## config.mk

```make
export PLATFORM = ihp-sg13g2
export DESIGN_NAME = nexthop_register_bank
export DESIGN_NICKNAME = d
export VERILOG_FILES = /design/src/rtl/noc_nhr_pkg.sv /design/src/rtl/nexthop_channel.sv /design/src/rtl/nexthop_register_bank.sv
export SDC_FILE = /design/constraint.sdc
export NUM_CORES = 1
export LEC_CHECK = 0
export BUFFER_PORTS_ARGS = -buffer_cell sg13g2_buf_2
export CELL_PAD_IN_SITES_DETAIL_PLACEMENT = 1
export CELL_PAD_IN_SITES_GLOBAL_PLACEMENT = 1
export CORE_MARGIN = 25
export CORE_UTILIZATION = 41
export DETAILED_ROUTE_END_ITERATION = 8
export PLACE_DENSITY_LB_ADDON = 0.25
export SYNTH_ARGS = -nofsm -noshare
export SYNTH_HDL_FRONTEND = slang
export SYNTH_HIERARCHICAL = 1
export SYNTH_SLANG_ARGS = --single-unit
```

## constraint.sdc

```tcl
create_clock -name clk -period 0.85 [get_ports clk]
set_input_delay 0.0425 -clock clk [delete_from_list [all_inputs] [get_ports clk]]
set_output_delay 0.0425 -clock clk [all_outputs]
set_load 0.05 [all_outputs]
```

## src/rtl/noc_nhr_pkg.sv

```systemverilog
// Shared types and sizing helpers for the next-hop register bank.
package noc_nhr_pkg;

  // Per-channel route-lock state.
  typedef enum logic [1:0] {
    NHR_IDLE   = 2'd0,
    NHR_ROUTED = 2'd1,
    NHR_DRAIN  = 2'd2
  } nhr_state_t;

  // Drain counter width: enough to hold DRAIN_CYCLES-1, never narrower than one bit.
  function automatic int unsigned nhr_cnt_w(input int unsigned drain_cycles);
    int unsigned w;
    w = $clog2(drain_cycles + 1);
    return (w < 1) ? 1 : w;
  endfunction

  localparam int unsigned NHR_DRAIN_CYCLES_DEF = 2;
  localparam int unsigned NHR_CNT_W            = nhr_cnt_w(NHR_DRAIN_CYCLES_DEF);

endpackage

```

## src/rtl/nexthop_channel.sv

```systemverilog
// One channel of the next-hop bank: route-lock FSM, address register,
// drain counter and sticky error flag. All outputs come straight from flops.
module nexthop_channel
  import noc_nhr_pkg::*;
#(
  parameter int unsigned        ADDR_W       = 3,
  parameter logic [ADDR_W-1:0]  DEFAULT_ADDR = ADDR_W'(1),
  parameter int unsigned        DRAIN_CYCLES = 2
) (
  input  logic              clk,
  input  logic              reset,
  input  logic              ib_empty_i,
  input  logic              pt_almost_done_i,
  input  logic              nhr_write_i,
  input  logic [ADDR_W-1:0] nhr_address_i,
  output logic [ADDR_W-1:0] nhr_address_o,
  output logic              nhr_valid_o,
  output logic              nhr_busy_o,
  output logic              nhr_err_o
);

  localparam int unsigned      CNT_W     = nhr_cnt_w(DRAIN_CYCLES);
  localparam bit               HAS_DRAIN = (DRAIN_CYCLES > 0);
  // Loaded on packet completion; DRAIN then lasts exactly DRAIN_CYCLES cycles.
  localparam logic [CNT_W-1:0] CNT_LOAD  = HAS_DRAIN ? CNT_W'(DRAIN_CYCLES - 1) : '0;

  nhr_state_t        state_q, state_d;
  logic [ADDR_W-1:0] addr_q,  addr_d;
  logic [CNT_W-1:0]  cnt_q,   cnt_d;
  logic              err_q,   err_d;
  logic              valid_q, valid_d;
  logic              busy_q,  busy_d;

  // State, address, counter and flag registers with synchronous reset.
  always_ff @(posedge clk) begin
    if (reset) begin
      state_q <= NHR_IDLE;
      addr_q  <= DEFAULT_ADDR;
      cnt_q   <= '0;
      err_q   <= 1'b0;
      valid_q <= 1'b0;
      busy_q  <= 1'b0;
    end else begin
      state_q <= state_d;
      addr_q  <= addr_d;
      cnt_q   <= cnt_d;
      err_q   <= err_d;
      valid_q <= valid_d;
      busy_q  <= busy_d;
    end
  end

  // Next-state logic; conditions inside each state are prioritised top-down.
  always_comb begin
    state_d = state_q;
    addr_d  = addr_q;
    cnt_d   = cnt_q;
    err_d   = err_q;

    unique case (state_q)
      NHR_IDLE: begin
        // A write against an empty buffer has no packet behind it; drop it silently.
        if (nhr_write_i && !ib_empty_i) begin
          state_d = NHR_ROUTED;
          addr_d  = nhr_address_i;
        end else begin
          addr_d  = DEFAULT_ADDR;
        end
      end

      NHR_ROUTED: begin
        // The route is locked for the whole packet; any rewrite is a writer bug.
        if (nhr_write_i) begin
          err_d = 1'b1;
        end
        if (ib_empty_i) begin
          // Buffer ran dry: abandon the packet without draining.
          state_d = NHR_IDLE;
          addr_d  = DEFAULT_ADDR;
        end else if (pt_almost_done_i) begin
          // Drop the route now so the next header cannot inherit a stale one.
          state_d = HAS_DRAIN ? NHR_DRAIN : NHR_IDLE;
          addr_d  = DEFAULT_ADDR;
          cnt_d   = CNT_LOAD;
        end
      end

      NHR_DRAIN: begin
        if (nhr_write_i) begin
          err_d = 1'b1;
        end
        addr_d = DEFAULT_ADDR;
        if (cnt_q == '0) begin
          state_d = NHR_IDLE;
        end else begin
          cnt_d = cnt_q - CNT_W'(1);
        end
      end

      default: begin
        state_d = NHR_IDLE;
        addr_d  = DEFAULT_ADDR;
        cnt_d   = '0;
      end
    endcase
  end

  // Status flags are decoded from the next state so they register alongside it.
  always_comb begin
    valid_d = (state_d == NHR_ROUTED);
    busy_d  = (state_d != NHR_IDLE);
  end

  assign nhr_address_o = addr_q;
  assign nhr_valid_o   = valid_q;
  assign nhr_busy_o    = busy_q;
  assign nhr_err_o     = err_q;

endmodule

```

## src/rtl/nexthop_register_bank.sv

```systemverilog
// Per-input-channel next-hop registers between route compute and the
// output-port arbiter. Channels are independent; this level only packs and
// unpacks the per-channel address buses.
module nexthop_register_bank
  import noc_nhr_pkg::*;
#(
  parameter int unsigned        N_CH         = 5,
  parameter int unsigned        ADDR_W       = 3,
  parameter logic [ADDR_W-1:0]  DEFAULT_ADDR = ADDR_W'(1),
  parameter int unsigned        DRAIN_CYCLES = 2
) (
  input  logic                     clk,
  input  logic                     reset,
  input  logic [N_CH-1:0]          ib_empty_i,
  input  logic [N_CH-1:0]          pt_almost_done_i,
  input  logic [N_CH-1:0]          nhr_write_i,
  input  logic [N_CH*ADDR_W-1:0]   nhr_address_i,
  output logic [N_CH*ADDR_W-1:0]   nhr_address_o,
  output logic [N_CH-1:0]          nhr_valid_o,
  output logic [N_CH-1:0]          nhr_busy_o,
  output logic [N_CH-1:0]          nhr_err_o
);

  // One independent route-lock channel per input port.
  for (genvar c = 0; c < int'(N_CH); c++) begin : g_ch
    nexthop_channel #(
      .ADDR_W       (ADDR_W),
      .DEFAULT_ADDR (DEFAULT_ADDR),
      .DRAIN_CYCLES (DRAIN_CYCLES)
    ) u_ch (
      .clk              (clk),
      .reset            (reset),
      .ib_empty_i       (ib_empty_i[c]),
      .pt_almost_done_i (pt_almost_done_i[c]),
      .nhr_write_i      (nhr_write_i[c]),
      .nhr_address_i    (nhr_address_i[c*ADDR_W +: ADDR_W]),
      .nhr_address_o    (nhr_address_o[c*ADDR_W +: ADDR_W]),
      .nhr_valid_o      (nhr_valid_o[c]),
      .nhr_busy_o       (nhr_busy_o[c]),
      .nhr_err_o        (nhr_err_o[c])
    );
  end

endmodule

```

==> results of run 1 <==
-- worst register-to-register path, stage delays in order, from the launching register on --
cell and delay [ps]:
dfrbpq_1 230, or2_1 150, or4_1 220, inv_2 40, nand3_1 50
-- flip-flops by register name, indices dropped and copies added, names as in the netlist --
name and flops:
g_ch.u_ch/nhr_address_o 15, g_ch.u_ch/cnt_q 10, g_ch.u_ch/nhr_busy_o 5, g_ch.u_ch/nhr_err_o 5
g_ch.u_ch/nhr_valid_o 5, g_ch.u_ch/state_q 5
-- power by group --
group          internal, mW  switching, mW  total (mW)
Clock                 0.426          0.476       0.902
Combinational         0.195          0.256       0.451
Sequential             2.91         0.0257        2.93
-- per-layer routing --
metal	vias up	GRT usage, %	share of wire [%]
Metal4	0	0	0.30
Metal2	818	14.0	57
Metal1	1055	-	-
Metal3	10	8.26	42
Metal5	-	0	0
-- cell families (layout without fill, tap and decap cells) --
group | count (synthesis) | after routing | synth area share [%]
xor gates and xnor gates | 5 | 5 | 1.89
DFF | 45 | 45 | 57.3
and+or+nand+nor | 110 | 110 | 26.4
buffers and inverters | 10 | 122 | 1.65
AOI/OAI and AO/OA | 45 | 45 | 11.8
other | 5 | 45 | 0.943
-- worst max-delay path by stage --
stage	start	endpoint	slack, ps	cells after the start
2_1_floorplan	g_ch[0].u_ch/nhr_valid_o	g_ch[0].u_ch/nhr_address_o[0]	40	4
3_3_place_gp	g_ch[2].u_ch/state_q[1]	g_ch[2].u_ch/nhr_address_o[0]	90	4
3_5_place_dp	g_ch[2].u_ch/state_q[1]	g_ch[2].u_ch/nhr_address_o[0]	60	4
4_1_cts	reset	g_ch[4].u_ch/nhr_address_o[1]	30	6
5_1_grt	g_ch[1].u_ch/state_q[1]	g_ch[1].u_ch/nhr_address_o[0]	2	4
6_report	reset	g_ch[2].u_ch/nhr_address_o[0]	40	6
-- cell type report --
cell class                      count  area (um2)  share of cell area, %
Clock inverter                      3        16.3                  0.307
Clock buffer                       11         145                   2.73
Multi-Input combinational cell    160        1540                   29.0
Timing Repair Buffer               98        1010                   18.9
Sequential cell                    45        2220                   41.7
Inverter                           10        63.5                   1.19
Tie cell                           45         327                   6.14
-- synthesized netlist by cell type --
cell type,instances,share of area (%)
a21oi_1,20,4.7
a221oi_1,5,1.9
a22oi_1,10,2.8
and2_2,5,1.4
dfrbpq_1,45,57
inv_1,5,0.71
inv_2,5,0.94
nand2b_1,20,4.7
nand3_1,30,7.1
nor2_1,15,2.8
nor2_2,5,1.4
nor2b_1,20,4.7
o21ai_1,10,2.4
or2_1,10,2.4
or4_1,5,1.9
tiehi,5,0.94
xor2_1,5,1.9
-- metrics by stage --
stage               power, mW  util [%]  hold WS [ps]
floorplan                3.19         -          95.2
global placement         3.36      53.4           197
detailed placement       3.37      53.4           199
CTS                      4.32      58.1         0.115
global route             4.45      58.6          1.92
finish                   4.29      58.6          9.25
-- timing repair --
| action | CTS | global route |
|---|---|---|
| resized for setup | 0 | 3 |
| endpoints found under the setup margin | 0 | 5 |
| hold buffers | 16 | 1 |
| setup buffers | 0 | 3 |
| endpoints found under the hold margin | 15 | 1 |
==> reports/metrics.csv, run 1 <==
metric,value,unit
"Clk pin slew, worst setup/hold paths",40,ps
"Slew Viols, Final",0,
most frequent cells in the layout,"buf_2, tiehi, dfrbpq_1",
status,finished clean,
PwrDens,806,nW/um2
via count,1883,
Final Skew,5.01,ps
diode count,0,
Post-route DRC,0,
sequential cell area fraction in the yosys report,57.3,%
WL final,8.43,mm
"leading cell type in the layout, fill and taps excluded",buf_2,
Worst Hold Launch,nhr_address_i[6],
R2R Path Start,g_ch[1].u_ch/state_q[1],
Post-Syn Area,3850,um2
number of synthesized register bits,45,
vias per cell,5.06,
1st-iter DRT viols,62,
die area,21600,um2
Hold WC Path Type,primary input to flip-flop,
clock tree buffer depth,2,
Ports,62,
Slew @ Worst Pin,169,ps
critical path's slowest cell,dlygate4sd3_1,
FF-to-FF End,g_ch[1].u_ch/nhr_address_o[0],
synth unique cells,17,
FMAX,1230,MHz
Metal4 WL post-DR,25,um
R2R cell count,4,
leakage,229,nW
Die Ht,147,um
total of max-cap violations,0,
Core ar.,9070,um2
global route overflow,0,
Final Instance Area,5320,um2
HPWL Detailed,6.67,mm
fillers,611,
drt pass-1 iters,4,
Hold Path Sink,g_ch[2].u_ch/nhr_address_o[0],
global placement routability congestion,0.529,
crit path cell chain,dlygate4sd3_1 -> buf_2 -> buf_4 -> or4_1 -> inv_2 -> nand3_1,
CTS Buf Count,9,
Syn Inst Count,220,
Layout Nets,401,
CP Buf/Inv Count,4,
placed inst area,4850,um2
Initial Util,42.4,%
CTS tree,built,
RSZ-0062 raised after global routing,false,
row count,25,
post-layout min period,811,ps
Max IR drop VDD,5320,uV
clock latency on the worst-skew pair,230,ps
CP Max Fanout,6,
Total GRT Usage,5.40,%
Root Buffer,buf_4,
first-pass GRT wire length,12.9,mm
CP Class,primary input to flip-flop,
htree depth,3,
CTS Sinks,45,
Setup crit end kind,flip-flop,
Tap Cells,0,
port bufs,61,
area grow syn2layout,38.2,%
vias in the first global route,2034,
Fin. Hold Viols,0,
part of the cycle the worst path needs,95.4,%
Syn Area/Cell,17.5,um2
Worst EP arrival,920,ps
max-fanout violation count,0,
largest net degree at the start of global routing,9,
Metal3 routed WL,3.57,mm
share of cells above drive strength 1,26.1,%
fin cells,372,
Cells after DPL,338,
cell family with most CP delay,buffers and inverters,
Finish-stage setup viols,0,
pre-CTS setup slack,55.5,ps
critical path's largest stage delay,360,ps
post-route ant nets,0,
"crit path setup slack, layout",39.4,ps
Metal2 WL,4.83,mm
Setup TNS Final,0,ps
Wirelength per Cell,22.7,um
Rel. slew slack,93.3,%
critical path startpoint category,primary input,
antenna violations before repair,0,
Worst EP required,960,ps
Ys Warns,8,
die width,147,um
R2R Setup Slk,40,ps
worst hold path stage count,3,
Note: power is estimated with default switching activity, not from simulation.
==> run 2: changes to the inputs <==
clock period = 0.9 ns   (was 0.85 ns; I/O delays follow)
==> run 2 against run 1 <==
Compared with the run above: combinational power fell by 9.1%; first-iteration DRC count rose by 29%; global-route usage rose by 0.40 points.
==> reports/metrics.csv, run 2 (synthesis gave the netlist of run 1 again) <==
metric,value,unit
status,finished clean,
max FFs per register,15,
die width,147,um
post-layout min period,845,ps
max-fanout violation count,0,
register share of total power,69.2,%
Root Buffer,buf_4,
drt pass-1 iters,4,
Initial Util,42.4,%
Tap Cells,0,
port bufs,61,
RSZ-0062 raised after global routing,false,
"Clk pin slew, worst setup/hold paths",40,ps
post-route ant nets,0,
WL final,8.87,mm
sw frac,17.8,%
die area,21600,um2
CTS tree,built,
Fin. Hold Viols,0,
vias in the first global route,2080,
Core ar.,9070,um2
diode count,0,
HPWL Detailed,6.84,mm
Finish-stage setup viols,0,
CP Max Fanout,3,
P_int,3.29,mW
global route overflow,0,
first-pass GRT wire length,13.8,mm
Wirelength per Cell,24.7,um
Worst EP required,1010,ps
Post-route DRC,0,
"Slew Viols, Final",0,
clock tree buffer depth,2,
Setup TNS Final,0,ps
Hold WC Path Type,primary input to flip-flop,
antenna violations before repair,0,
area grow syn2layout,34.6,%
clock share of power,20.5,%
most frequent cells in the layout,"buf_2, tiehi, dfrbpq_1",
CTS Buf Count,9,
Fin Hold WS,11.9,ps
Ports,62,
Die Ht,147,um
1st-iter DRT viols,80,
Slew @ Worst Pin,175,ps
clock latency on the worst-skew pair,230,ps
Worst EP arrival,950,ps
via count,1906,
CTS Sinks,45,
largest net degree at the start of global routing,9,
"leading cell type in the layout, fill and taps excluded",buf_2,
Post-CTS Setup Bufs,0,
Gate power share,10.2,%
vias per cell,5.31,
Layout Nets,390,
CP Class,primary input to flip-flop,
part of the cycle the worst path needs,93.8,%
Max IR drop VDD,7160,uV
row count,25,
Final Skew,2.47,ps
total of max-cap violations,0,
htree depth,3,
global placement routability congestion,0.521,
Rel. slew slack,93.0,%
FMAX,1180,MHz
total power,4.00,mW
switching power,0.711,mW
share of cells above drive strength 1,25.1,%
Total GRT Usage,5.80,%
PwrDens,773,nW/um2
Setup crit end kind,flip-flop,
critical path startpoint category,primary input,
leakage,238,nW
run 2: area by class of cell:
type,count,area [um2]
multi-input cells,160,1540
flip-flops and latches,45,2210
repair buffers,87,891
fillers,614,3900
tie cells,45,327
clock inverters,3,16.3
inverters,10,63.5
clock buffers,9,131
run 2: path summary, 6_finish.rpt:
kind	end	from	cells after the start	slack, ps
max reg2reg	g_ch[0].u_ch/nhr_address_o[0]	g_ch[0].u_ch/nhr_valid_o	3	80
min	g_ch[3].u_ch/nhr_address_o[0]	nhr_address_i[9]	3	10
min reg2reg	g_ch[3].u_ch/nhr_err_o	g_ch[3].u_ch/nhr_err_o	2	290
max	g_ch[4].u_ch/nhr_address_o[0]	ib_empty_i[4]	6	60
run 2: stage by stage:
step / cell area (um2) / cells / utilization (%) / worst slack [ps]
2_1_floorplan: 4140 / 260 / - / 0.692
3_3_place_gp: 4800 / 333 / 52.9 / 108
3_5_place_dp: 4800 / 333 / 52.9 / 85.9
4_1_cts: 5160 / 358 / 56.9 / 64.8
5_1_grt: 5180 / 359 / 57.1 / 9.30
6_report: 5180 / 359 / 57.1 / 55.4
run 2: critical path, cell delays in order:
cell,delay [ps]
dlygate4sd3_1,370
buf_2,100
or2_1,130
or4_1,220
inv_2,40
nand3_1,50
run 2: what timing repair did:
action                                 4_1_cts  5_1_grt
gates resized for setup                      0        1
endpoints found under the hold margin       13        1
hold buffers                                13        1
setup endpoints to repair                    0        1
run 2: power by group through the flow:
| stage | Combinational, mW | Sequential, mW | Clock, mW |
|---|---|---|---|
| floorplan | 0.126 | 2.89 | 0 |
| global placement | 0.364 | 2.80 | 0 |
| detailed placement | 0.370 | 2.80 | 0 |
| CTS | 0.406 | 2.77 | 0.864 |
| global route | 0.450 | 2.77 | 0.938 |
| finish | 0.410 | 2.77 | 0.822 |
run 2: layer usage:
metal / global-route usage (%) / wire length [um] / share of wire (%) / vias up
Metal1: - / - / - / 1033
Metal2: 15.9 / 5180 / 58 / 855
Metal4: 0 / 135 / 1.5 / 0
Metal3: 8.21 / 3560 / 40 / 18
Metal5: 0 / 0 / 0 / -
==> run 3: changes to the inputs <==
HOLD_SLACK_MARGIN = 0.05   (was unset)
==> run 3 against run 2 <==
Compared with the run above: clock skew is 0.83 ps higher; cell count is 3.3% higher; setup slack worse by 3.9 ps; die area stayed put; hold slack better by 59 ps; clock-buffer cell count stayed put; total power is 0.86% higher; first-iteration DRC count is 8.8% higher; critical path depth is 1 lower; clock power hardly changed; largest cell class unchanged; largest power group unchanged; highest routed layer unchanged.
==> reports/metrics.csv, run 3 (synthesis gave the netlist of run 1 again) <==
metric,value,unit
part of the cycle the worst path needs,94.3,%
Fin. Hold Viols,0,
WL final,9.04,mm
"Clk pin slew, worst setup/hold paths",50,ps
CP Max Fanout,7,
most frequent cells in the layout,"buf_2, dfrbpq_1, tiehi",
"Slew Viols, Final",0,
clock latency on the worst-skew pair,230,ps
Post-CTS Setup Bufs,0,
Worst EP arrival,940,ps
Finish-stage setup viols,0,
htree depth,3,
global route overflow,0,
CTS tree,built,
antenna violations before repair,0,
Rel. slew slack,93.4,%
status,finished clean,
total power,4.04,mW
"leading cell type in the layout, fill and taps excluded",buf_2,
Worst EP required,990,ps
Ports,62,
Max IR drop VDD,5910,uV
Slew @ Worst Pin,165,ps
HPWL Detailed,6.84,mm
area grow syn2layout,39.9,%
Total GRT Usage,5.96,%
Setup crit end kind,flip-flop,
PwrDens,750,nW/um2
Wirelength per Cell,24.4,um
clock tree buffer depth,2,
drt pass-1 iters,4,
RSZ-0062 raised after global routing,false,
vias per cell,5.27,
row count,25,
Hold WC Path Type,primary input to flip-flop,
diode count,0,
global placement routability congestion,0.521,
Tap Cells,0,
total of max-cap violations,0,
placed inst area,4800,um2
1st-iter DRT viols,87,
max-fanout violation count,0,
Layout Nets,402,
post-route ant nets,0,
share of cells above drive strength 1,24.3,%
first-pass GRT wire length,14.2,mm
via count,1955,
FMAX,1180,MHz
Final Instance Area,5380,um2
Root Buffer,buf_4,
Final Skew,3.30,ps
critical path startpoint category,primary input,
vias in the first global route,2117,
CTS Buf Count,9,
Setup TNS Final,0,ps
CP Class,primary input to flip-flop,
Initial Util,42.4,%
Core ar.,9070,um2
post-layout min period,849,ps
Die Ht,147,um
largest net degree at the start of global routing,9,
leakage,228,nW
CTS Sinks,45,
die area,21600,um2
port bufs,61,
Post-route DRC,0,
die width,147,um
max FFs per register,15,
run 3: changes by cell type in the layout (fill, tap and decap cells not counted):
cell           delta
buf_2             -1
dlygate4sd3_1    +12
buf_4             +1
dfrbpq_1          +1
nor2b_1           -1
nor2b_2           +1
dfrbpq_2          -1
run 3: layer usage:
metal,part of all wire [%],vias up,track usage (%),routed length [um]
Metal5,0,-,0,0
Metal4,1.1,0,0,98
Metal3,39,16,8.24,3560
Metal2,60,882,16.6,5390
Metal1,-,1057,-,-
run 3: critical path, cell delays in order:
cell and delay [ps]:
dlygate4sd3_1 370, buf_2 90, nor2_2 150, a22oi_1 160
o21ai_1 120
run 3: power by group:
group	internal (mW)	switching, mW	total [mW]
registers	2.74	0.0271	2.77
clock network	0.378	0.443	0.821
logic	0.199	0.246	0.445
total	3.32	0.716	4.04
run 3: path summary, 6_finish.rpt:
path | start | endpoint | slack [ps] | cells past startpoint
max reg2reg | g_ch[3].u_ch/nhr_valid_o | g_ch[3].u_ch/nhr_busy_o | 80 | 4
min reg2reg | g_ch[3].u_ch/nhr_err_o | g_ch[3].u_ch/nhr_err_o | 290 | 2
max | ib_empty_i[3] | g_ch[3].u_ch/nhr_busy_o | 50 | 5
min | pt_almost_done_i[1] | g_ch[1].u_ch/nhr_address_o[2] | 70 | 4
run 3: area by class of cell:
class / count / area, um2
tie cells: 45 / 327
clock buffers: 9 / 131
fillers: 605 / 3690
flip-flops and latches: 45 / 2200
inverters: 10 / 63.5
clock inverters: 3 / 16.3
multi-input cells: 160 / 1550
repair buffers: 99 / 1090
run 3: what timing repair did:
item	in CTS	in global routing
hold endpoints to repair	27	0
gates resized for setup	0	2
hold buffers	26	0
endpoints found under the setup margin	0	3
run 3: stage by stage:
| step | hold WS, ps | setup slack, ps | utilization (%) | instances |
|---|---|---|---|---|
| floorplan | 97.7 | 0.692 | - | 260 |
| detailed placement | 224 | 85.9 | 52.9 | 333 |
| global placement | 221 | 108 | 52.9 | 333 |
| CTS | 59.3 | 45.8 | 59.2 | 371 |
| finish | 71.0 | 51.5 | 59.3 | 371 |
| global route | 66.0 | 1.01 | 59.3 | 371 |
